[src/rtl/hdmi_pkg.sv]
// Shared types and constants for the HDMI period scheduler.
package hdmi_pkg;

    // TMDS period code presented to the three channel encoders.
    typedef enum logic [2:0] {
        CTRL        = 3'd0,
        VID_PRE     = 3'd1,
        VID_GB      = 3'd2,
        VIDEO       = 3'd3,
        DI_PRE      = 3'd4,
        DI_GB_LEAD  = 3'd5,
        DI_DATA     = 3'd6,
        DI_GB_TRAIL = 3'd7
    } period_t;

    // Data-island sequencer states.
    typedef enum logic [2:0] {
        ISL_IDLE     = 3'd0,
        ISL_ARMED    = 3'd1,
        ISL_PRE      = 3'd2,
        ISL_GB_LEAD  = 3'd3,
        ISL_DATA     = 3'd4,
        ISL_GB_TRAIL = 3'd5
    } island_state_t;

    localparam logic [3:0] CTL_VIDEO_PRE  = 4'b0001;
    localparam logic [3:0] CTL_ISLAND_PRE = 4'b0101;

    localparam int PRE_LEN  = 8;
    localparam int GB_LEN   = 2;
    localparam int PKT_LEN  = 32;
    localparam int MIN_CTRL = 12;

endpackage

[src/rtl/hdmi_island_fsm.sv]
// Data-island sequencer: owns the requester handshake, the island phases,
// the phase sub-counter and the completion pulse. It exposes the phase of
// the column currently presented so the top can register it together with
// the video decode.
module hdmi_island_fsm
    import hdmi_pkg::*;
#(
    parameter int ISLAND_START = 656
) (
    input  logic          pix_clk,
    input  logic          reset,
    input  logic [15:0]   column,
    input  logic          pkt_valid,
    input  logic          override,
    output logic          pkt_ready,
    output logic          pkt_done,
    output island_state_t phase_state,
    output logic [4:0]    pkt_word
);

    island_state_t r_state;
    logic [5:0]    r_cnt;
    logic          r_pkt_done;

    island_state_t w_next_state;
    logic [5:0]    w_next_cnt;
    logic          w_next_done;
    logic          w_ready;

    // Packets are only taken one column before the island, and only when idle,
    // so at most one island can start per line.
    assign w_ready   = !reset && (r_state == ISL_IDLE) && (column == 16'(ISLAND_START - 1));
    assign pkt_ready = w_ready;

    // Phase of the current column, derived from the phase of the previous one.
    always_comb begin
        w_next_state = r_state;
        w_next_cnt   = r_cnt + 6'd1;
        case (r_state)
            ISL_IDLE: begin
                w_next_cnt = 6'd0;
                if (pkt_valid && w_ready) begin
                    w_next_state = ISL_ARMED;
                end
            end
            ISL_ARMED: begin
                w_next_state = ISL_PRE;
                w_next_cnt   = 6'd0;
            end
            ISL_PRE: begin
                if (r_cnt == 6'(PRE_LEN - 1)) begin
                    w_next_state = ISL_GB_LEAD;
                    w_next_cnt   = 6'd0;
                end
            end
            ISL_GB_LEAD: begin
                if (r_cnt == 6'(GB_LEN - 1)) begin
                    w_next_state = ISL_DATA;
                    w_next_cnt   = 6'd0;
                end
            end
            ISL_DATA: begin
                if (r_cnt == 6'(PKT_LEN - 1)) begin
                    w_next_state = ISL_GB_TRAIL;
                    w_next_cnt   = 6'd0;
                end
            end
            ISL_GB_TRAIL: begin
                if (r_cnt == 6'(GB_LEN - 1)) begin
                    w_next_state = ISL_IDLE;
                    w_next_cnt   = 6'd0;
                end
            end
            default: begin
                w_next_state = ISL_IDLE;
                w_next_cnt   = 6'd0;
            end
        endcase

        // A video period (or an out-of-frame position) on top of an island
        // kills it outright; the packet is dropped without completion.
        if (override && (w_next_state != ISL_IDLE)) begin
            w_next_state = ISL_IDLE;
            w_next_cnt   = 6'd0;
        end

        // Completion coincides with the last trailing guard-band column.
        w_next_done = (w_next_state == ISL_GB_TRAIL) && (w_next_cnt == 6'(GB_LEN - 1));
    end

    // Island state, sub-counter and completion pulse registers.
    always_ff @(posedge pix_clk) begin
        if (reset) begin
            r_state    <= ISL_IDLE;
            r_cnt      <= 6'd0;
            r_pkt_done <= 1'b0;
        end else begin
            r_state    <= w_next_state;
            r_cnt      <= w_next_cnt;
            r_pkt_done <= w_next_done;
        end
    end

    assign phase_state = w_next_state;
    assign pkt_word    = w_next_cnt[4:0];
    assign pkt_done    = r_pkt_done;

endmodule

[src/rtl/hdmi_period_scheduler.sv]
// Per-pixel TMDS period scheduler: decodes row/column into a registered
// period code, preamble CTL bits and packet word index, giving video
// periods priority over the data-island sequencer.
module hdmi_period_scheduler
    import hdmi_pkg::*;
#(
    parameter int HACTIVE      = 640,
    parameter int HTOTAL       = 800,
    parameter int VACTIVE      = 480,
    parameter int VTOTAL       = 525,
    parameter int ISLAND_START = 656
) (
    input  logic        pix_clk,
    input  logic        reset,
    input  logic [15:0] column,
    input  logic [15:0] row,
    input  logic        pkt_valid,
    output logic        pkt_ready,
    output logic        pkt_done,
    output period_t     period,
    output logic [3:0]  ctl,
    output logic [4:0]  pkt_index
);

    logic          w_in_range;
    logic [15:0]   w_next_row;
    logic          w_next_active;
    logic          w_video;
    logic          w_vid_pre;
    logic          w_vid_gb;
    logic          w_override;
    island_state_t w_isl_state;
    logic [4:0]    w_isl_word;

    period_t       w_period;
    logic [3:0]    w_ctl;
    logic [4:0]    w_idx;

    period_t       r_period;
    logic [3:0]    r_ctl;
    logic [4:0]    r_idx;

    // Video timing decode; the preamble and guard band announce the next line.
    assign w_in_range    = (column < 16'(HTOTAL)) && (row < 16'(VTOTAL));
    assign w_next_row    = (row == 16'(VTOTAL - 1)) ? 16'd0 : row + 16'd1;
    assign w_next_active = (w_next_row < 16'(VACTIVE));
    assign w_video       = (column < 16'(HACTIVE)) && (row < 16'(VACTIVE));
    assign w_vid_pre     = w_next_active && (column >= 16'(HTOTAL - 10)) && (column <= 16'(HTOTAL - 3));
    assign w_vid_gb      = w_next_active && (column >= 16'(HTOTAL - 2)) && (column <= 16'(HTOTAL - 1));
    assign w_override    = !w_in_range || w_video || w_vid_pre || w_vid_gb;

    hdmi_island_fsm #(
        .ISLAND_START (ISLAND_START)
    ) u_island_fsm (
        .pix_clk     (pix_clk),
        .reset       (reset),
        .column      (column),
        .pkt_valid   (pkt_valid),
        .override    (w_override),
        .pkt_ready   (pkt_ready),
        .pkt_done    (pkt_done),
        .phase_state (w_isl_state),
        .pkt_word    (w_isl_word)
    );

    // Priority mux: out-of-frame, then video periods, then the island phase.
    always_comb begin
        w_period = CTRL;
        w_ctl    = 4'b0000;
        w_idx    = 5'd0;
        if (!w_in_range) begin
            w_period = CTRL;
        end else if (w_video) begin
            w_period = VIDEO;
        end else if (w_vid_pre) begin
            w_period = VID_PRE;
            w_ctl    = CTL_VIDEO_PRE;
        end else if (w_vid_gb) begin
            w_period = VID_GB;
        end else begin
            case (w_isl_state)
                ISL_PRE: begin
                    w_period = DI_PRE;
                    w_ctl    = CTL_ISLAND_PRE;
                end
                ISL_GB_LEAD:  w_period = DI_GB_LEAD;
                ISL_DATA: begin
                    w_period = DI_DATA;
                    w_idx    = w_isl_word;
                end
                ISL_GB_TRAIL: w_period = DI_GB_TRAIL;
                default:      w_period = CTRL;
            endcase
        end
    end

    // One-cycle output register; the HDMI top delays pixel data to match.
    always_ff @(posedge pix_clk) begin
        if (reset) begin
            r_period <= CTRL;
            r_ctl    <= 4'b0000;
            r_idx    <= 5'd0;
        end else begin
            r_period <= w_period;
            r_ctl    <= w_ctl;
            r_idx    <= w_idx;
        end
    end

    assign period    = r_period;
    assign ctl       = r_ctl;
    assign pkt_index = r_idx;

endmodule

[config.mk]
export PLATFORM = asap7
export DESIGN_NAME = hdmi_period_scheduler
export DESIGN_NICKNAME = d
export VERILOG_FILES = /design/src/rtl/hdmi_pkg.sv /design/src/rtl/hdmi_island_fsm.sv /design/src/rtl/hdmi_period_scheduler.sv
export SDC_FILE = /design/constraint.sdc
export NUM_CORES = 1
export LEC_CHECK = 0
export BUFFER_PORTS_ARGS = -buffer_cell BUFx2_ASAP7_75t_R
export CAP_MARGIN = 20
export CORE_MARGIN = 1.2
export CORE_UTILIZATION = 40
export CORNER = TC
export DETAILED_ROUTE_END_ITERATION = 7
export PLACE_DENSITY = 0.64
export SETUP_SLACK_MARGIN = 5.0
export SYNTH_ARGS = -nofsm -noshare
export SYNTH_HDL_FRONTEND = slang
export SYNTH_SLANG_ARGS = --single-unit
[constraint.sdc]
# times in ps, capacitances in fF
create_clock -name pix_clk -period 273 [get_ports pix_clk]
set_input_delay 13.65 -clock pix_clk [delete_from_list [all_inputs] [get_ports pix_clk]]
set_output_delay 13.65 -clock pix_clk [all_outputs]
set_load 10 [all_outputs]
==> results.tsv, run 1 <==
stage	metric	value	unit
outcome	status	finished with violations	
outcome	violations	negative setup slack	
synthesis	yosysTopAreaCell	DFFHQNx1	
critical_path	cp-end-kind	flop	
synthesis	async_flop_share	0	
global_routing	grt_util_all_layers	0.0633	
synthesis	yosysTopAreaCellShare	0.253	
timing	finalCritPeriodShare	1.07	
synthesis	ys_warn_count	1	
synthesis	netlist_area	23.0	um2
critical_path	crit_start	u_island_fsm.r_cnt[3]	
timing	setup_ws	-18.1	ps
floorplan	die_x	9.98	um
floorplan	num_io_pins	49	
floorplan	die_y	9.98	um
synthesis	synth-seq-cells	20	
timing	finalSetupViolCount	9	
drt	dr_total_vias	2092	
critical_path	worstPathMaxFanout	3	
worst_hold_path	hold_start	reset	
clock_tree	clkSinkCount	20	
drt	vias_per_cell	6.06	
timing	rsz0062_at_grt	true	
worst_hold_path	hold_class	in2reg	
clock_tree	cts_max_level	1	
placed_design	hpwl	447	um
power	peakVddDrop	1430	uV
layout	diodes	0	
critical_path	start_kind	flop	
critical_path	worstPathRequired	318	ps
critical_path	critPathArrivalTime	336	ps
drt	wl_per_cell	1.48	um
placed_design	dp.cells	337	
layout	stdcell_count	345	
critical_path	r2r-start	u_island_fsm.r_cnt[3]	
global_routing	grt_overflow_total	0	
critical_path	worstRegToRegCells	9	
power	p_leak	34.7	nW
timing	max_freq	3.44	GHz
timing	finalHoldViolCount	0	
clock_tree	cts_buffers	3	
global_routing	grt_pass1_wl	855	um
critical_path	path_class	reg2reg	
layout	fin_nets	327	
global_routing	grt_max_degree	13	
critical_path	r2r-end	ctl[0]	
clock_tree	cts_tree	built	
placed_design	io_buffers	46	
global_routing	first_global_vias	2056	
worst_hold_path	holdPathStages	4	
timing	period_minus_slack	291	ps
synthesis	syn_area_per_cell	0.119	um2
placed_design	dpl_worst_slack	-29.9	ps
drt	ant_nets	0	
flow_run	max_cap_violations	0	
placed_design	gp_congestion	0.515	
clock_tree	worstSkewPairLatency	48	ps
drt	drc	0	
drt	route.m3.wl	210	um
timing	drv_slew	0	
timing	clock_skew	5.45	ps
clock_tree	clkTransAtPathRegs	38	ps
layout	synthToLayoutAreaGrowth	42.7	%
synthesis	seq_area_frac_synth	0.253	
floorplan	core-area	54.7	um2
clock_tree	cts.path.max_buffers	2	
synthesis	syn_inst	194	
critical_path	reg2reg_slack	-18	ps
power	power.density	4910	nW/um2
floorplan	start_util	0.420	
floorplan	die-area	99.7	um2
drt	drtIter0Drc	37	
drt	wl_m4	47	um
timing	setup_tns	-69.9	ps
synthesis	synthFlopType	DFFHQNx1	
layout	drive_gt1_frac	0.543	
drt	drt-m2-wl	229	um
timing	slew_headroom	0.841	
synthesis	yosys-top-cells-area	DFFHQNx1 (25%), OA211x2 (7.6%), AND3x1 (5.7%)	
synthesis	synth_cell_types	35	
timing	worst_pin_slew	50.8	ps
worst_hold_path	min_to	u_island_fsm.r_cnt[5]	
drt	first_pass_iters	4	
drt	drt_wl_total	510	um
floorplan	core.rowCount	27	
clock_tree	root_buffer	BUFx2	
cells in the final DEF (no fill, tap or decap), types with 6 or more instances in the layout:
master	instances
AO21x1	11
DFFHQNx1	20
AND3x2	6
NAND2x1	9
XNOR2x2	7
INVx1	25
BUFx2	49
NOR2x1	10
AND4x1	7
OR4x1	10
BUFx3	49
OA211x2	15
OR3x1	8
AND3x1	14
where the power goes:
part            switching [mW]  leakage [nW]  internal, mW
Clock                   0.0280         0.281        0.0129
Sequential     0.0000000000654          4.37        0.0859
Combinational           0.0159          30.1        0.0183
stage by stage:
step	hold WS, ps	area (um2)	total power, mW	util
global route	11.0	32.8	0.166	0.600
floorplan	9.34	23.2	0.104	-
global placement	50.1	31.9	0.124	0.583
finish	9.04	32.8	0.161	0.600
detailed placement	50.3	31.9	0.124	0.583
CTS	10.5	32.7	0.161	0.598
flip-flops by register name (all words and copies together) (netlist names):
name / cells
period: 3
pkt_index: 5
u_island_fsm.pkt_done: 1
u_island_fsm.r_state: 3
u_island_fsm.r_cnt: 6
ctl: 2
cells by family after synthesis:
family	share of synthesized area
simple gates	0.378
xor+xnor	0.0627
flops	0.253
other cells	0.00190
compound gates	0.227
buf+inv	0.0773
how the worst max path moves through the flow:
stage                                 end  slack, ps
floorplan           u_island_fsm.pkt_done        -40
global placement             pkt_index[2]        -28
detailed placement           pkt_index[3]        -30
CTS                                ctl[0]        -18
global route                       ctl[0]        -26
finish                             ctl[0]        -18
routing by layer:
metal / share of wire / up-vias / track usage
M6: 0 / 0 / 0
M2: 0.45 / 1068 / 0.151
M7: 0 / - / 0
M4: 0.092 / 19 / 0.0208
M1: - / 894 / -
M5: 0.045 / 0 / 0.0221
M3: 0.41 / 111 / 0.114
cell usage after synthesis, drive strengths merged, types with 7 or more instances:
master   n
AND3    21
AND4     7
AO21    11
BUF      7
DFFHQN  20
INV     27
NAND2    9
NOR2    13
OA211   15
OR3      9
OR4     10
XNOR2    7
critical path, cell delays in order, from the launching register on:
cell	delay [ps]
DFFHQNx1	62
BUFx3	25
BUFx6f	18
OR4x1	37
AO21x1	23
NAND2x1	15
BUFx3	21
AOI211x1	12
OA211x2	42
OA211x2	31
repair_timing:
item | 4_1_cts | 5_1_grt
cloned | 0 | 0
hold buffers | 1 | 0
hold endpoints to repair | 1 | 0
pin swaps | 19 | 8
setup buffers | 3 | 2
setup endpoints to repair | 12 | 14
resized for setup | 6 | 2
area by class of cell:
cell class	instances	area [um2]
multi-input combinational	139	15.6
inverter	27	1.21
clock buffer	3	0.219
tap	54	1.57
tie	2	0.0875
timing repair buffer	99	8.22
fill	338	21.9
clock inverter	1	0.0729
sequential	20	5.83
(Power assumes the default switching activity.)
==> inputs of run 2 (changes only) <==
- ABC_AREA: not set -> 1
- PLACE_DENSITY: 0.64 -> 0.62
==> results.tsv, run 2 <==
stage	metric	value	unit	change
drt	drt_wl_total	590	um	was 510 um
synthesis	netlist_area	30.0	um2	was 23.0 um2
layout	synthToLayoutAreaGrowth	43.1	%	was 42.7%
global_routing	grt_pass1_wl	1030	um	was 855 um
critical_path	r2r-end	u_island_fsm.r_cnt[5]		was ctl[0]
outcome	status	finished with violations		unchanged
floorplan	die_x	11.1	um	was 9.98 um
floorplan	die-area	122	um2	was 99.7 um2
power	p_leak	44.0	nW	was 34.7 nW
global_routing	grt_util_all_layers	0.0618		was 0.0633
drt	dr_total_vias	2540		was 2092
power	peakVddDrop	1770	uV	was 1430 uV
synthesis	synth_cell_types	32		was 35
synthesis	syn_inst	286		was 194
drt	first_pass_iters	2		was 4
drt	ant_nets	0		unchanged
floorplan	start_util	0.418		was 0.420
critical_path	cp-end-kind	flop		unchanged
global_routing	grt_overflow_total	0		unchanged
drt	wl_per_cell	1.24	um	was 1.48 um
synthesis	seq_area_frac_synth	0.194		was 0.253
synthesis	syn_area_per_cell	0.105	um2	was 0.119 um2
timing	drv_slew	0		unchanged
synthesis	yosys-top-cells-area	DFFHQNx1 (19%), NAND2x1 (11%), NOR2x1 (11%)		was DFFHQNx1 (25%), OA211x2 (7.6%), AND3x1 (5.7%)
layout	fillCellCount	430		was 338
layout	diodes	0		unchanged
floorplan	num_io_pins	49		unchanged
floorplan	core-area	71.9	um2	was 54.7 um2
critical_path	worstPathMaxFanout	5		was 3
layout	final_util	0.598		was 0.600
timing	finalHoldViolCount	0		unchanged
clock_tree	cts_tree	built		unchanged
placed_design	hpwl	543	um	was 447 um
flow_run	max_cap_violations	0		unchanged
critical_path	cpPeakStageDelay	60	ps	was 62 ps
placed_design	placed_cell_area	41.5	um2	was 31.9 um2
synthesis	synth_top_cells_by_count	INVx1 (63), NAND2x1 (37), NOR2x1 (37), DFFHQNx1 (20), AND2x2 (19)		was INVx1 (26), DFFHQNx1 (20), AND3x1 (15), OA211x2 (15)
clock_tree	cts_max_level	1		unchanged
synthesis	synth-seq-cells	20		unchanged
synthesis	ys_warn_count	1		unchanged
critical_path	critPathArrivalTime	347	ps	was 336 ps
critical_path	r2r-start	u_island_fsm.r_cnt[1]		was u_island_fsm.r_cnt[3]
critical_path	crit_chain	BUFx3, AND3x1, AND2x4, NAND2x2, BUFx3, NOR2x1, NOR3x1, NOR2x1, INVx1, OAI21x1, BUFx3, AND3x1		was BUFx3, BUFx6f, OR4x1, AO21x1, NAND2x1, BUFx3, AOI211x1, OA211x2, OA211x2
global_routing	first_global_vias	2531		was 2056
synthesis	yosysMostFrequentCell	INVx1		unchanged
layout	seqCellArea	5.83	um2	unchanged
layout	fin_nets	449		was 327
critical_path	cp-endpoint	u_island_fsm.r_cnt[5]		was ctl[0]
drt	drtIter0Drc	21		was 37
outcome	violations	negative setup slack		unchanged
synthesis	synthFlopType	DFFHQNx1		unchanged
clock_tree	clkTransAtPathRegs	33	ps	was 38 ps
worst_hold_path	hold_class	in2reg		unchanged
timing	finalCritPeriodShare	1.13		was 1.07
placed_design	io_buffers	46		unchanged
clock_tree	clkSinkCount	20		unchanged
placed_design	gp_congestion	0.543		was 0.515
synthesis	yosysTopAreaCell	DFFHQNx1		unchanged
floorplan	die_y	11.1	um	was 9.98 um
power	power.density	3980	nW/um2	was 4910 nW/um2
critical_path	cp_slowest_cell	DFFHQNx1		unchanged
timing	max_freq	3.23	GHz	was 3.44 GHz
timing	clock_skew	5.17	ps	was 5.45 ps
critical_path	worstPathRequired	310	ps	was 318 ps
drt	drc	0		unchanged
critical_path	worstRegToRegCells	12		was 9
timing	slew_headroom	0.822		was 0.841
timing	period_minus_slack	310	ps	was 291 ps
clock_tree	cts_buffers	3		unchanged
timing	setup_ws	-36.7	ps	was -18.1 ps
layout	layout_common_cells	BUFx3 (79), INVx1 (58), BUFx2 (48)		was BUFx2 (49), BUFx3 (49), INVx1 (25)
layout	regMostFlops	u_island_fsm.r_cnt		unchanged
floorplan	core.rowCount	31		was 27
timing	finalSetupViolCount	15		was 9
clock_tree	root_buffer	BUFx2		unchanged
synthesis	async_flop_share	0		unchanged
clock_tree	cts_hold_buf	0		was 1
critical_path	crit_start	u_island_fsm.r_cnt[1]		was u_island_fsm.r_cnt[3]
clock_tree	worstSkewPairLatency	46	ps	was 48 ps
synthesis	yosysTopAreaCellShare	0.194		was 0.253
global_routing	grt_max_degree	11		was 13
layout	mostFrequentLayoutCell	BUFx3		
timing	worst_pin_slew	57.1	ps	was 50.8 ps
critical_path	start_kind	flop		unchanged
layout	largest_reg_flops	6		unchanged
drt	vias_per_cell	5.36		was 6.06
clock_tree	cts.path.max_buffers	2		unchanged
layout	multi_input_comb_area	21.5	um2	was 15.6 um2
layout	drive_gt1_frac	0.447		was 0.543
timing	rsz0062_at_grt	true		unchanged
critical_path	path_common_cell	BUFx3		
critical_path	path_class	reg2reg		unchanged
power	total_power	0.171	mW	was 0.161 mW
critical_path	reg2reg_slack	-37	ps	was -18 ps
layout	final_cell_area	43.0	um2	was 32.8 um2
run 2: how the worst min path moves through the flow:
stage | startpoint | end | slack (ps) | depth (start not counted)
after floorplan | reset | u_island_fsm.r_cnt[2] | 44 | 2
after global routing | reset | u_island_fsm.r_cnt[3] | 5 | 3
after global placement | reset | u_island_fsm.r_cnt[2] | 60 | 3
after detailed placement | reset | u_island_fsm.r_cnt[4] | 60 | 3
final | reset | u_island_fsm.r_cnt[4] | 6 | 3
after CTS | reset | u_island_fsm.r_cnt[1] | 6 | 3
run 2: kinds of logic (layout without fill, tap and decap cells):
kind of cell | Yosys count | count (layout) | share of synthesized area
and+or+nand+nor | 152 | 152 | 0.523
other | 1 | 2 | 0.00146
AOI/OAI and AO/OA | 39 | 39 | 0.148
buffers and inverters | 69 | 194 | 0.106
DFF | 20 | 20 | 0.194
xor gates and xnor gates | 5 | 5 | 0.0272
run 2: area by class of cell:
class / instances / share of cell area
clock buffer: 3 / 0.00509
inverter: 65 / 0.0692
multi-input combinational: 196 / 0.502
sequential: 20 / 0.136
tap: 62 / 0.0421
tie: 2 / 0.00204
timing repair buffer: 126 / 0.244
run 2: repair_timing:
| item | CTS | global route |
|---|---|---|
| endpoints found under the hold margin | 0 | 0 |
| pin swaps | 18 | 17 |
| gates resized for setup | 9 | 3 |
| setup buffers | 6 | 8 |
| endpoints found under the setup margin | 18 | 21 |
run 2: report_power, final:
part	internal (mW)	switching, mW
clock	0.0115	0.0238
combinational	0.0238	0.0260
sequential	0.0860	0.0000000000728
run 2: worst max-delay path, delay by kind of cell (launching register included):
kind / cells / cell delay [ps]
AO/OA/AOI/OAI: 1 / 19
buffers and inverters: 4 / 84
flip-flops: 1 / 60
AND/OR/NAND/NOR: 7 / 136
run 2: stage by stage:
stage | hold WS (ps) | setup TNS (ps) | cells | setup slack [ps]
4_1_cts | 5.92 | -414 | 469 | -38.8
6_report | 6.16 | -385 | 474 | -36.7
5_1_grt | 5.49 | -633 | 474 | -53.5
3_3_place_gp | 60.2 | -702 | 461 | -41.1
3_5_place_dp | 59.9 | -745 | 461 | -45.2
2_1_floorplan | 44.5 | -454 | 287 | -49.3
run 2: layer usage:
layer,vias to the layer above,GRT usage,wire (um)
M2,1282,0.143,251
M5,0,0.0132,18
M4,17,0.0212,47
M7,-,0,0
M3,99,0.122,272
M6,0,0,0
M1,1142,-,-
